File: src/rtl/sum_chain_pipe.sv
// sum_chain_pipe: two-stage registered x=a+b, y=a+b+x_prev with valid/ready on both sides.
module sum_chain_pipe #(
  parameter int W  = 32,
  parameter int CW = 16
) (
  input  logic          clk,
  input  logic          rst,
  input  logic          clr,
  input  logic          in_valid,
  output logic          in_ready,
  input  logic [W-1:0]  a,
  input  logic [W-1:0]  b,
  output logic          out_valid,
  input  logic          out_ready,
  output logic [W-1:0]  x,
  output logic [W-1:0]  y,
  output logic [CW-1:0] out_count
);
  logic          live_q;
  logic          s1_valid_q, s1_valid_d, s2_valid_q, s2_valid_d;
  logic [W-1:0]  s1_a_q, s1_a_d, s1_b_q, s1_b_d, s1_x_q, s1_x_d, s1_xp_q, s1_xp_d;
  logic [W-1:0]  xp_q, xp_d, x_q, x_d, y_q, y_d;
  logic [CW-1:0] cnt_q, cnt_d;
  logic          s1_adv, acc, s2_load, deliver;
  logic [W-1:0]  sum;
  // live_q holds in_ready low during reset and until the first edge after release
  always_comb begin
    s1_adv     = !s2_valid_q | out_ready;
    in_ready   = live_q & !clr & (!s1_valid_q | s1_adv);
    acc        = in_valid & in_ready;
    s2_load    = s1_valid_q & s1_adv;
    deliver    = s2_valid_q & out_ready;
    sum        = a + b;
    s1_valid_d = clr ? 1'b0 : acc ? 1'b1 : s1_adv ? 1'b0 : s1_valid_q;
    s2_valid_d = clr ? 1'b0 : s2_load ? 1'b1 : out_ready ? 1'b0 : s2_valid_q;
    xp_d       = clr ? '0 : acc ? sum : xp_q;
    cnt_d      = clr ? '0 : deliver ? cnt_q + 1'b1 : cnt_q;
    s1_a_d     = acc ? a : s1_a_q;
    s1_b_d     = acc ? b : s1_b_q;
    s1_x_d     = acc ? sum : s1_x_q;
    s1_xp_d    = acc ? xp_q : s1_xp_q;
    x_d        = s2_load ? s1_x_q : x_q;
    y_d        = s2_load ? s1_a_q + s1_b_q + s1_xp_q : y_q;
  end
  always_ff @(posedge clk or posedge rst) begin
    if (rst) begin
      live_q     <= 1'b0;
      s1_valid_q <= 1'b0;
      s2_valid_q <= 1'b0;
      s1_a_q     <= '0;
      s1_b_q     <= '0;
      s1_x_q     <= '0;
      s1_xp_q    <= '0;
      xp_q       <= '0;
      x_q        <= '0;
      y_q        <= '0;
      cnt_q      <= '0;
    end else begin
      live_q     <= 1'b1;
      s1_valid_q <= s1_valid_d;
      s2_valid_q <= s2_valid_d;
      s1_a_q     <= s1_a_d;
      s1_b_q     <= s1_b_d;
      s1_x_q     <= s1_x_d;
      s1_xp_q    <= s1_xp_d;
      xp_q       <= xp_d;
      x_q        <= x_d;
      y_q        <= y_d;
      cnt_q      <= cnt_d;
    end
  end
  assign out_valid = s2_valid_q;
  assign x         = x_q;
  assign y         = y_q;
  assign out_count = cnt_q;
endmodule
File: config.mk
export PLATFORM = asap7
export DESIGN_NAME = sum_chain_pipe
export DESIGN_NICKNAME = d
export VERILOG_FILES = /design/src/rtl/sum_chain_pipe.sv
export SDC_FILE = /design/constraint.sdc
export NUM_CORES = 1
export LEC_CHECK = 0
export ABC_AREA = 1
export ABC_CLOCK_PERIOD_IN_PS = 1760
export BUFFER_PORTS_ARGS = -buffer_cell BUFx2_ASAP7_75t_R
export CAP_MARGIN = 20
export CELL_PAD_IN_SITES_DETAIL_PLACEMENT = 0
export CELL_PAD_IN_SITES_GLOBAL_PLACEMENT = 1
export CORE_ASPECT_RATIO = 1.75
export CORE_MARGIN = 1.2
export CORE_UTILIZATION = 30
export CORNER = WC
export DETAILED_ROUTE_END_ITERATION = 7
export PLACE_DENSITY = 0.65
export SLEW_MARGIN = 20
export SYNTH_ARGS = -nofsm -noshare
export SYNTH_HDL_FRONTEND = slang
export SYNTH_SLANG_ARGS = --single-unit
File: constraint.sdc
# times in ps, capacitances in fF
create_clock -name clk -period 1760 [get_ports clk]
set_clock_uncertainty 20 [all_clocks]
set_input_delay 352 -clock clk [delete_from_list [all_inputs] [get_ports clk]]
set_output_delay 352 -clock clk [all_outputs]
set_load 2 [all_outputs]
[After elaboration in Yosys (flattened, before gate mapping)]
Index checks and enable logic that the tools add are counted.
Storage, ports and cells
  bits in registers: 243
  bits of input ports: 69
  output and inout bits: 82
  word-level logic and storage cells: 39
Operators by class
  $add $sub $neg: 4
  muxes and demuxes: 10
  bitwise operators: 7
  reductions and logical operators: 7
Operator list (count)
  $add A32 B32 Y32: 3
  $mux W32: 2
  $mux W16: 2
  $add A16 B1 Y16 const B: 1
  $mux W1: 6
  $reduce_bool A3 Y1: 2
  $and A1 B1 Y1: 5
  $reduce_bool A2 Y1: 2
  $logic_not A1 Y1: 3
  $or A1 B1 Y1: 2

[Depth between registers and ports, before layout]
Gate-level depths: netlist of the first run.
  depth after elaboration: 7
  mapped depth: 14

[Least setup slack after synthesis of the first run]
No wires, ideal clock.
  path kind: input port to output port
  from: in clr
  to: out in_ready
  arrival: 567.7 ps
  data required time: 1388.0 ps
  slack: 820.3 ps
  cell stages on the path: 5
  buffers on the path: 3
  cell sequence: BUFx2 OR3x1 INVx2 BUFx3 BUFx2
On the way
  cells in the longest elaborated chain, start to end: 3
Ends and longest elaborated chain
  from (decl): line 8  | input logic clr,
  $logic_not A1 Y1: line 29  | in_ready = live_q & !clr & (!s1_valid_q | s1_adv);
  $and A1 B1 Y1 (2 in series): line 29
  to (decl): line 10  | output logic in_ready,
No other way between the ends.

[Final worst setup path of the first run]
  from: in out_ready
  to: out in_ready
On the way
  cells in the longest elaborated chain, start to end: 3
Ends and longest elaborated chain
  from (decl): line 14  | input logic out_ready,
  $or A1 B1 Y1: line 28  | s1_adv = !s2_valid_q | out_ready;
  $or A1 B1 Y1: line 29
  $and A1 B1 Y1: line 29
No other way between the ends.

==> impl_metrics.ini, run 1 <==
[critical_path]
critPathKind = in -> out
worst-endpoint-arrival_ps = 556
cp_max_fo = 4
max_stage_delay_ps = 50
reg2reg_depth = 10
r2r_end = s1_x_q[13]
path_cells = BUFx2, NOR2x2, AND2x2, OR3x1, INVx3, BUFx2
worst_setup_path_start_kind = input port
reg2reg_from = out_valid
cpMostUsedCell = BUFx2
slowest_stage = OR3x1
reg2reg_slack_ps = 1005
end_kind = output port
cp.required_ps = 1388

[synth]
synth_area_per_cell_sq_um = 0.1314
synthCells = 1793
synth.area.top_cells = DFFASRHQNx1 39%, AO21x1 7.7%, OAI21x1 7.3%, NOR2x1 6.7%, INVx1 5.9%
ys_warn_count = 1
synth_top_area_share_pct = 39.09
synth_area_sq_um = 235.7
synth_cell_types = 36
yosys_register_bits = 243
synth.largest_area_cell = DFFASRHQNx1
ys_seq_area_share_pct = 39.09

[detailed_routing]
dr_total_vias = 15870
avgViaCountPerCell = 6.488
wl_per_cell_um = 2.374
drt-initial-drc-count = 328
routed_wl_um = 5807
postRouteAntennaNets = 0
first_pass_iters = 4
drc = 0

[finish]
area_growth_pct = 14.30
fill_cells = 3805
diodes = 0
fin_nets = 2266
drive_gt1_share_pct = 19.64

[timing]
tightest_slew_ps = 223.7
setup_viol = 0
fin_setup_tns_ps = 0
layout_setup_ws_ps = 832.0
slew_headroom_pct = 30.10
grt_setup_unrepaired = false
timing.final.crit_share_pct = 52.73
hold_violations = 0
max_freq_mhz = 1078
slew_viol_final = 0
post-route-min-period_ps = 928.0

[clock_network]
numCtsBuffers = 16
cts.path.max_buffers = 3
cts_tree = built
clkSinkCount = 243
cts.htree.levels = 1
insertion_delay_ps = 125
root_buffer = BUFx8
post_cts_resized = 0
ctsHoldBuffers = 0
clk_pin_slew_ps = 20
cts_setup_buffers = 0

[power_and_ir_drop]
p_int_mw = 0.2975
comb_power_share_pct = 49.7
leakagePower_nw = 2480
power_density_nw_per_um2 = 1875
clkPwrFrac_pct = 20.4
peakVddDrop_mv = 0.6249
sw_frac_of_total_pct = 40.61
p_seq_share_pct = 29.9
p_sw_mw = 0.2051

[die]
die_h_um = 39.48
rows = 136
ioPinCount = 151
start_util_pct = 30.40
die_w_um = 23.59
die-area_sq_um = 931.1
core-area_sq_um = 775.3

[global_route]
grt_max_degree = 88
track_usage_pct = 7.467
grt_pass1_wl_um = 8710
grt_pass1_vias = 14930
grt_overflow_total = 0

[hold_path]
holdPathEnd = s1_xp_q[31]
hold_depth = 1
worstHoldPathType = reg -> reg
worstHoldStart = xp_q[31]

[placed_design]
place_congestion = 0.5549
portBuffers = 150
preCtsSetupSlack_ps = 764.3
hpwl_um = 4770

[run]
cap_violations = 0

[outcome]
outcome = finished clean
power by group through the flow:
stage                     Clock (mW)  Sequential, mW  Combinational (mW)
after floorplan                    0           0.152               0.207
after global placement             0           0.153               0.252
after detailed placement           0           0.153               0.253
after CTS                      0.105           0.151               0.254
after global routing           0.109           0.153               0.266
final                          0.103           0.151               0.251
per-stage QoR:
stage / power (mW) / cell area, sq um / cells / utilization, % / hold slack (ps)
2_1_floorplan: 0.3594 / 246.3 / 2036 / - / 58.31
4_1_cts: 0.5104 / 267.7 / 2440 / 34.53 / 62.16
5_1_grt: 0.5282 / 269.4 / 2446 / 34.74 / 65.00
3_3_place_gp: 0.4048 / 260.9 / 2412 / 33.65 / 62.13
6_report: 0.5051 / 269.4 / 2446 / 34.74 / 61.36
3_5_place_dp: 0.4066 / 260.9 / 2412 / 33.65 / 62.43
critical path: cells and delay by family:
| kind | cells | cell delay (ps) |
|---|---|---|
| buffers and inverters | 3 | 89 |
| and+or+nand+nor | 3 | 112 |
placed cells by master (no fill, tap or decap), drive strengths merged:
cell type	Yosys	routed
AND2	56	56
AND3	87	87
AND4	1	1
AO21	213	213
AO31	1	1
AOI21	95	95
AOI211	3	3
BUF	57	188
CKINVDC	0	2
DFFASRHQN	243	243
FA	33	33
INV	325	330
MAJ	7	7
NAND2	150	150
NAND3	7	7
NOR2	185	185
NOR3	9	9
OA21	42	42
OAI21	147	147
OAI22	1	1
OR2	10	10
OR3	20	20
OR4	1	1
TIEHI	1	244
XNOR2	45	45
XOR2	54	54
metal layers:
metal | wire [um] | vias to the layer above | share of wire, % | GRT usage [%]
M1 | - | 6071 | - | -
M2 | 2082 | 9081 | 36 | 15.63
M3 | 3067 | 633 | 53 | 16.42
M4 | 396 | 83 | 6.8 | 1.708
M5 | 260 | 2 | 4.5 | 2.396
M6 | 0 | 0 | 0 | 0
M7 | 0 | - | 0 | 0
state kept, by name, indices dropped and copies added (netlist names):
register / flops
xp_q: 32
x: 32
s1_b_q: 32
y: 32
s1_valid_q: 1
s1_xp_q: 32
out_count: 16
out_valid: 1
s1_x_q: 32
s1_a_q: 32
live_q: 1
synth_stat cells:
cell and number:
XOR2x2 53, INVx2 6, NAND2x1 148, AND4x1 1
TIEHIx1 1, BUFx3 4, DFFASRHQNx1 243, NAND3x1 7
XNOR2x2 41, AOI21x1 95, INVx1 318, NOR2x1 180
OAI21x1 147, FAx1 33, AO21x2 6, AND2x4 4
BUFx6f 8, INVx5 1, OR4x1 1, OR2x2 10
XNOR2x1 4, NOR2x2 5, AND3x1 87, OA21x2 42
AOI211x1 3, MAJx2 7, XOR2x1 1, NAND2x2 2
AND2x2 52, OR3x1 20, BUFx2 41, NOR3x1 9
BUFx12f 4, AO21x1 207, AO31x2 1, OAI22x1 1
how the worst max path moves through the flow:
stage | start | endpoint | slack [ps] | depth (start not counted)
after floorplan | rst | live_q | 209 | 1
after detailed placement | out_ready | s1_x_q[13] | 764 | 11
after global placement | out_ready | s1_x_q[13] | 768 | 11
after CTS | out_ready | in_ready | 827 | 6
after global routing | out_ready | in_ready | 819 | 6
final | out_ready | in_ready | 832 | 6
cell type report:
| cell class | instances | area, sq um | area share, % |
|---|---|---|---|
| inverters | 325 | 14.43 | 5.359 |
| clock inverters | 7 | 1.166 | 0.4330 |
| well taps | 272 | 7.932 | 2.945 |
| multi-input cells | 1167 | 123.6 | 45.88 |
| repair buffers | 167 | 13.81 | 5.126 |
| flip-flops and latches | 243 | 92.12 | 34.20 |
| tie cells | 244 | 10.67 | 3.962 |
| clock buffers | 21 | 5.642 | 2.095 |
kinds of logic (layout without fill, tap and decap cells):
logic type,count (synthesis),in the layout,share of synthesized area [%]
fa+ha+maj,40,40,3.248
flops,243,243,39.09
other cells,1,244,0.01856
xor+xnor,99,99,6.768
buf+inv,382,520,8.451
compound gates,502,502,22.12
simple gates,526,526,20.30
Note: power is estimated with default switching activity, not from simulation.
==> run 2: changes to the inputs <==
Settings changed: ABC_CLOCK_PERIOD_IN_PS 1760 to 860.
Clock period 1760 ps to 860 ps, I/O delays scaled along.
==> run 2 against run 1 <==
Against the previous run: cell count hardly changed; sequential share of layout area is 0.074 points higher; core utilization is 0.075 points lower; register-to-register slack worse by 860 ps; combinational power is 100% higher; clock power is 110% higher; sequential cell count stayed put; die area stayed put; non-clock buffer count is 2 higher; power is 100% higher; first-iteration DRC count is 24% lower; critical path type is now reg -> reg.
==> impl_metrics.ini, run 2 (synthesized netlist as in run 1, its figures left out) <==
[outcome]
outcome = finished clean

[finish]
diodes = 0
fill_cells = 3826
fin_nets = 2268
area_growth_pct = 14.05
drive_gt1_share_pct = 19.72
final_common_cell = INVx1
final_util_pct = 34.67
finalNonFillerCells = 2448
layout_common_cells = 316 x INVx1, 244 x TIEHIx1, 243 x DFFASRHQNx1
fin_area_sq_um = 268.8

[power_and_ir_drop]
p_total_mw = 1.035
leakagePower_nw = 2458
clkPwrFrac_pct = 20.8
p_int_mw = 0.6132
comb_power_share_pct = 49.4
p_sw_mw = 0.4195
power_density_nw_per_um2 = 3851
sw_frac_of_total_pct = 40.52
p_seq_share_pct = 29.8
peakVddDrop_mv = 1.519

[placed_design]
place_area_sq_um = 261.3
preCtsSetupSlack_ps = 115.8
hpwl_um = 4785
place_congestion = 0.5521
dp_cells = 2418
portBuffers = 150

[clock_network]
post_cts_resized = 0
insertion_delay_ps = 126
clkSinkCount = 243
numCtsBuffers = 16
root_buffer = BUFx8
clk_pin_slew_ps = 20
cts.htree.levels = 1
cts.path.max_buffers = 3
cts_tree = built
ctsHoldBuffers = 0
cts_setup_buffers = 0

[critical_path]
r2r_end = y[21]
reg2reg_depth = 11
worst_setup_path_start_kind = register
worst-endpoint-arrival_ps = 778
critPathKind = reg -> reg
reg2reg_slack_ps = 145
end_kind = register
cp.required_ps = 923
cp_max_fo = 4
reg2reg_from = s1_a_q[2]

[global_route]
grt_pass1_wl_um = 8675
grt_overflow_total = 0
busiest_layer = M3
track_usage_pct = 7.415
grt_max_degree = 84
grt_use_m4_pct = 1.638
grt_use_m2_pct = 15.59
m3_usage_pct = 16.44
grt_pass1_vias = 14760

[die]
die_h_um = 39.48
core-area_sq_um = 775.3
ioPinCount = 151
die-area_sq_um = 931.1
rows = 136
die_w_um = 23.59
start_util_pct = 30.40

[timing]
fin_setup_tns_ps = 0
timing.final.crit_share_pct = 83.15
setup_viol = 0
slew_viol_final = 0
max_freq_mhz = 1398
layout_setup_ws_ps = 144.9
post-route-min-period_ps = 715.1
grt_setup_unrepaired = false
tightest_slew_ps = 227.2
hold_ws_ps = 40.91
hold_violations = 0
slew_headroom_pct = 29.00

[hold_path]
worstHoldPathType = in -> async

[detailed_routing]
first_pass_iters = 4
dr_total_vias = 15920
postRouteAntennaNets = 0
drc = 0
wl_per_cell_um = 2.362
avgViaCountPerCell = 6.504
drt-initial-drc-count = 250
routed_wl_um = 5781

[run]
cap_violations = 0
run 2: worst max-delay path by stage:
| stage | from | slack [ps] | cells after the start | endpoint |
|---|---|---|---|---|
| floorplan | rst | 92 | 1 | live_q |
| global placement | out_ready | 122 | 10 | xp_q[19] |
| detailed placement | out_ready | 116 | 10 | xp_q[19] |
| CTS | s1_a_q[2] | 140 | 11 | y[21] |
| global route | s1_b_q[2] | 106 | 12 | y[29] |
| finish | s1_a_q[2] | 145 | 11 | y[21] |
run 2: final cells by class:
type | instances | area, sq um | share of cell area, %
sequential | 243 | 92.12 | 34.27
multi-input combinational | 1167 | 123.6 | 45.98
clock inverter | 5 | 0.8165 | 0.3038
clock buffer | 23 | 5.949 | 2.213
tap | 272 | 7.932 | 2.951
timing repair buffer | 169 | 13.24 | 4.925
inverter | 325 | 14.46 | 5.381
tie | 244 | 10.67 | 3.971
run 2: power by group through the flow:
stage	Combinational (mW)	Sequential, mW	Clock, mW
after CTS	0.518	0.309	0.220
after global placement	0.514	0.313	0
final	0.511	0.308	0.215
after global routing	0.543	0.312	0.228
after floorplan	0.423	0.309	0
after detailed placement	0.517	0.313	0
run 2: per-layer routing:
metal	wire, um	vias to the layer above	part of all wire (%)
M7	0	-	0
M6	0	0	0
M5	239	0	4.1
M4	370	76	6.4
M3	3053	634	53
M2	2117	9140	37
M1	-	6072	-
run 2: worst max-delay path, cell delays in order (launching register included):
cell	delay [ps]
DFFASRHQNx1	89
INVx1	34
FAx1	168
FAx1	86
INVx1	41
NOR2x1	25
OAI21x1	30
OR2x2	45
AOI21x1	49
AOI21x1	27
XNOR2x2	44
OAI21x1	17
==> run 3: changes to the inputs <==
Settings changed: ABC_CLOCK_PERIOD_IN_PS 860 to 640, PLACE_DENSITY 0.65 to 0.67.
Clock period 860 ps to 640 ps, I/O delays scaled along.
==> run 3 against run 2 <==
Against the previous run: via count grew 2.4%; first-iteration DRC count grew 21%; worst hold slack lost 25 ps; cell area is 2.5% higher; register-to-register slack got worse by 130 ps; fmax grew 15%; sequential power grew 34%; sequential cell count did not move; critical path type unchanged; critical endpoint is now y[23]; largest power group unchanged.
==> impl_metrics.ini, run 3 (synthesized netlist as in run 1, its figures left out) <==
[finish]
regArea_sq_um = 92.12
layout_common_cells = 309 x INVx1, 244 x TIEHIx1, 243 x DFFASRHQNx1
fin_nets = 2349
fill_cells = 3843
multiInputGateArea_sq_um = 123.7
area_growth_pct = 16.90
drive_gt1_share_pct = 23.00
final_common_cell = INVx1
diodes = 0
fin_area_sq_um = 275.5

[detailed_routing]
first_pass_iters = 4
avgViaCountPerCell = 6.448
drt-initial-drc-count = 302
dr_total_vias = 16310
drc = 0
wl_per_cell_um = 2.355
routed_wl_um = 5957
postRouteAntennaNets = 0

[critical_path]
end_kind = register
path_cells = INVx1, FAx1, XOR2x2, NAND2x1, NAND2x1, OAI21x1, BUFx3, OAI21x1, AOI21x1, XNOR2x1, OAI21x1
cp.required_ps = 701
reg2reg_from = s1_a_q[5]
worst-endpoint-arrival_ps = 683
cp_max_fo = 4
startpoint = s1_a_q[5]
critPathKind = reg -> reg
max_stage_delay_ps = 107
worst_setup_path_start_kind = register
cpMostUsedCell = OAI21x1
slowest_stage = FAx1
path_delay_family = XOR/XNOR gates
critical_path_buf_inv_count = 2

[global_route]
grt_overflow_total = 0
grt_max_degree = 84
track_usage_pct = 7.617
grt_pass1_vias = 15250
grt_pass1_wl_um = 8927

[die]
core-area_sq_um = 775.3
die_h_um = 39.48
start_util_pct = 30.40
rows = 136
die_w_um = 23.59
ioPinCount = 151
die-area_sq_um = 931.1

[clock_network]
insertion_delay_ps = 123
cts_tree = built
root_buffer = BUFx8
numCtsBuffers = 16
cts.path.max_buffers = 3
clk_pin_slew_ps = 25
cts.htree.levels = 1
clkSinkCount = 243

[timing]
hold_violations = 0
grt_setup_unrepaired = true
tightest_slew_ps = 239.6
max_freq_mhz = 1606
setup_viol = 0
timing.final.crit_share_pct = 97.32
post-route-min-period_ps = 622.8
slew_viol_final = 0
fin_setup_tns_ps = 0
slew_headroom_pct = 25.12

[placed_design]
place_congestion = 0.5786
hpwl_um = 4890
place_area_sq_um = 265.2
portBuffers = 150

[power_and_ir_drop]
peakVddDrop_mv = 2.171
power_density_nw_per_um2 = 5189
p_total_mw = 1.429
leakagePower_nw = 2569

[run]
cap_violations = 0

[hold_path]
worstHoldStart = a[31]
worstHoldPathType = in -> reg

[outcome]
outcome = finished clean
==> run 3: changes by cell type in the layout (fill, tap and decap cells not counted), moves of 2 or more <==
| cell | change |
|---|---|
| INVx2 | +7 |
| BUFx2 | +59 |
| BUFx6f | +6 |
| BUFx10 | -2 |
| INVx4 | +3 |
| INVx6 | -4 |
| BUFx3 | +17 |
| INVx1 | -7 |
==> run 3: timing repair <==
action,CTS,global route
hold buffers,0,1
pin swaps,6,31
endpoints found under the hold margin,0,1
endpoints found under the setup margin,18,19
setup buffers,9,26
resized for setup,3,15
==> run 3: layout make-up <==
class / count / area share (%)
repair buffers: 250 / 7.177
flip-flops and latches: 243 / 33.44
inverters: 325 / 5.314
well taps: 272 / 2.879
clock buffers: 22 / 2.038
clock inverters: 6 / 0.3758
multi-input cells: 1167 / 44.91
tie cells: 244 / 3.874
==> run 3: metrics by stage <==
stage | worst slack, ps | hold WS [ps] | std cells | util [%]
after floorplan | 10.14 | 58.31 | 2036 | -
after global placement | -52.99 | 61.32 | 2464 | 34.20
after detailed placement | -57.93 | 64.40 | 2464 | 34.20
after CTS | -2.944 | 7.074 | 2501 | 35.16
after global routing | -13.28 | 8.139 | 2529 | 35.53
final | 17.15 | 16.25 | 2529 | 35.53
==> run 3: path summary, 6_finish.rpt <==
kind                                    end  slack, ps  cells past startpoint
worst max-delay path                  y[23]         17                     11
worst min-delay path             s1_a_q[31]         16                      2
worst max register to register        y[23]         17                     11
worst min register to register  s1_xp_q[31]         62                      1
max in group asynchronous             x[20]        336                      5
min in group asynchronous              y[2]         31                      3
==> run 3: where the power goes <==
part           switching, mW  internal, mW
clock                  0.133         0.147
combinational          0.410         0.323
sequential            0.0353         0.378
total                  0.579         0.848
==> run 3: layer usage <==
metal | part of all wire [%] | track usage, % | vias to the layer above | wire (um)
M7 | 0 | 0 | - | 0
M6 | 0 | 0 | 0 | 0
M5 | 2.7 | 1.535 | 2 | 162
M4 | 6.8 | 1.782 | 84 | 406
M3 | 55 | 17.73 | 657 | 3294
M2 | 35 | 15.54 | 9326 | 2094
M1 | - | - | 6237 | -
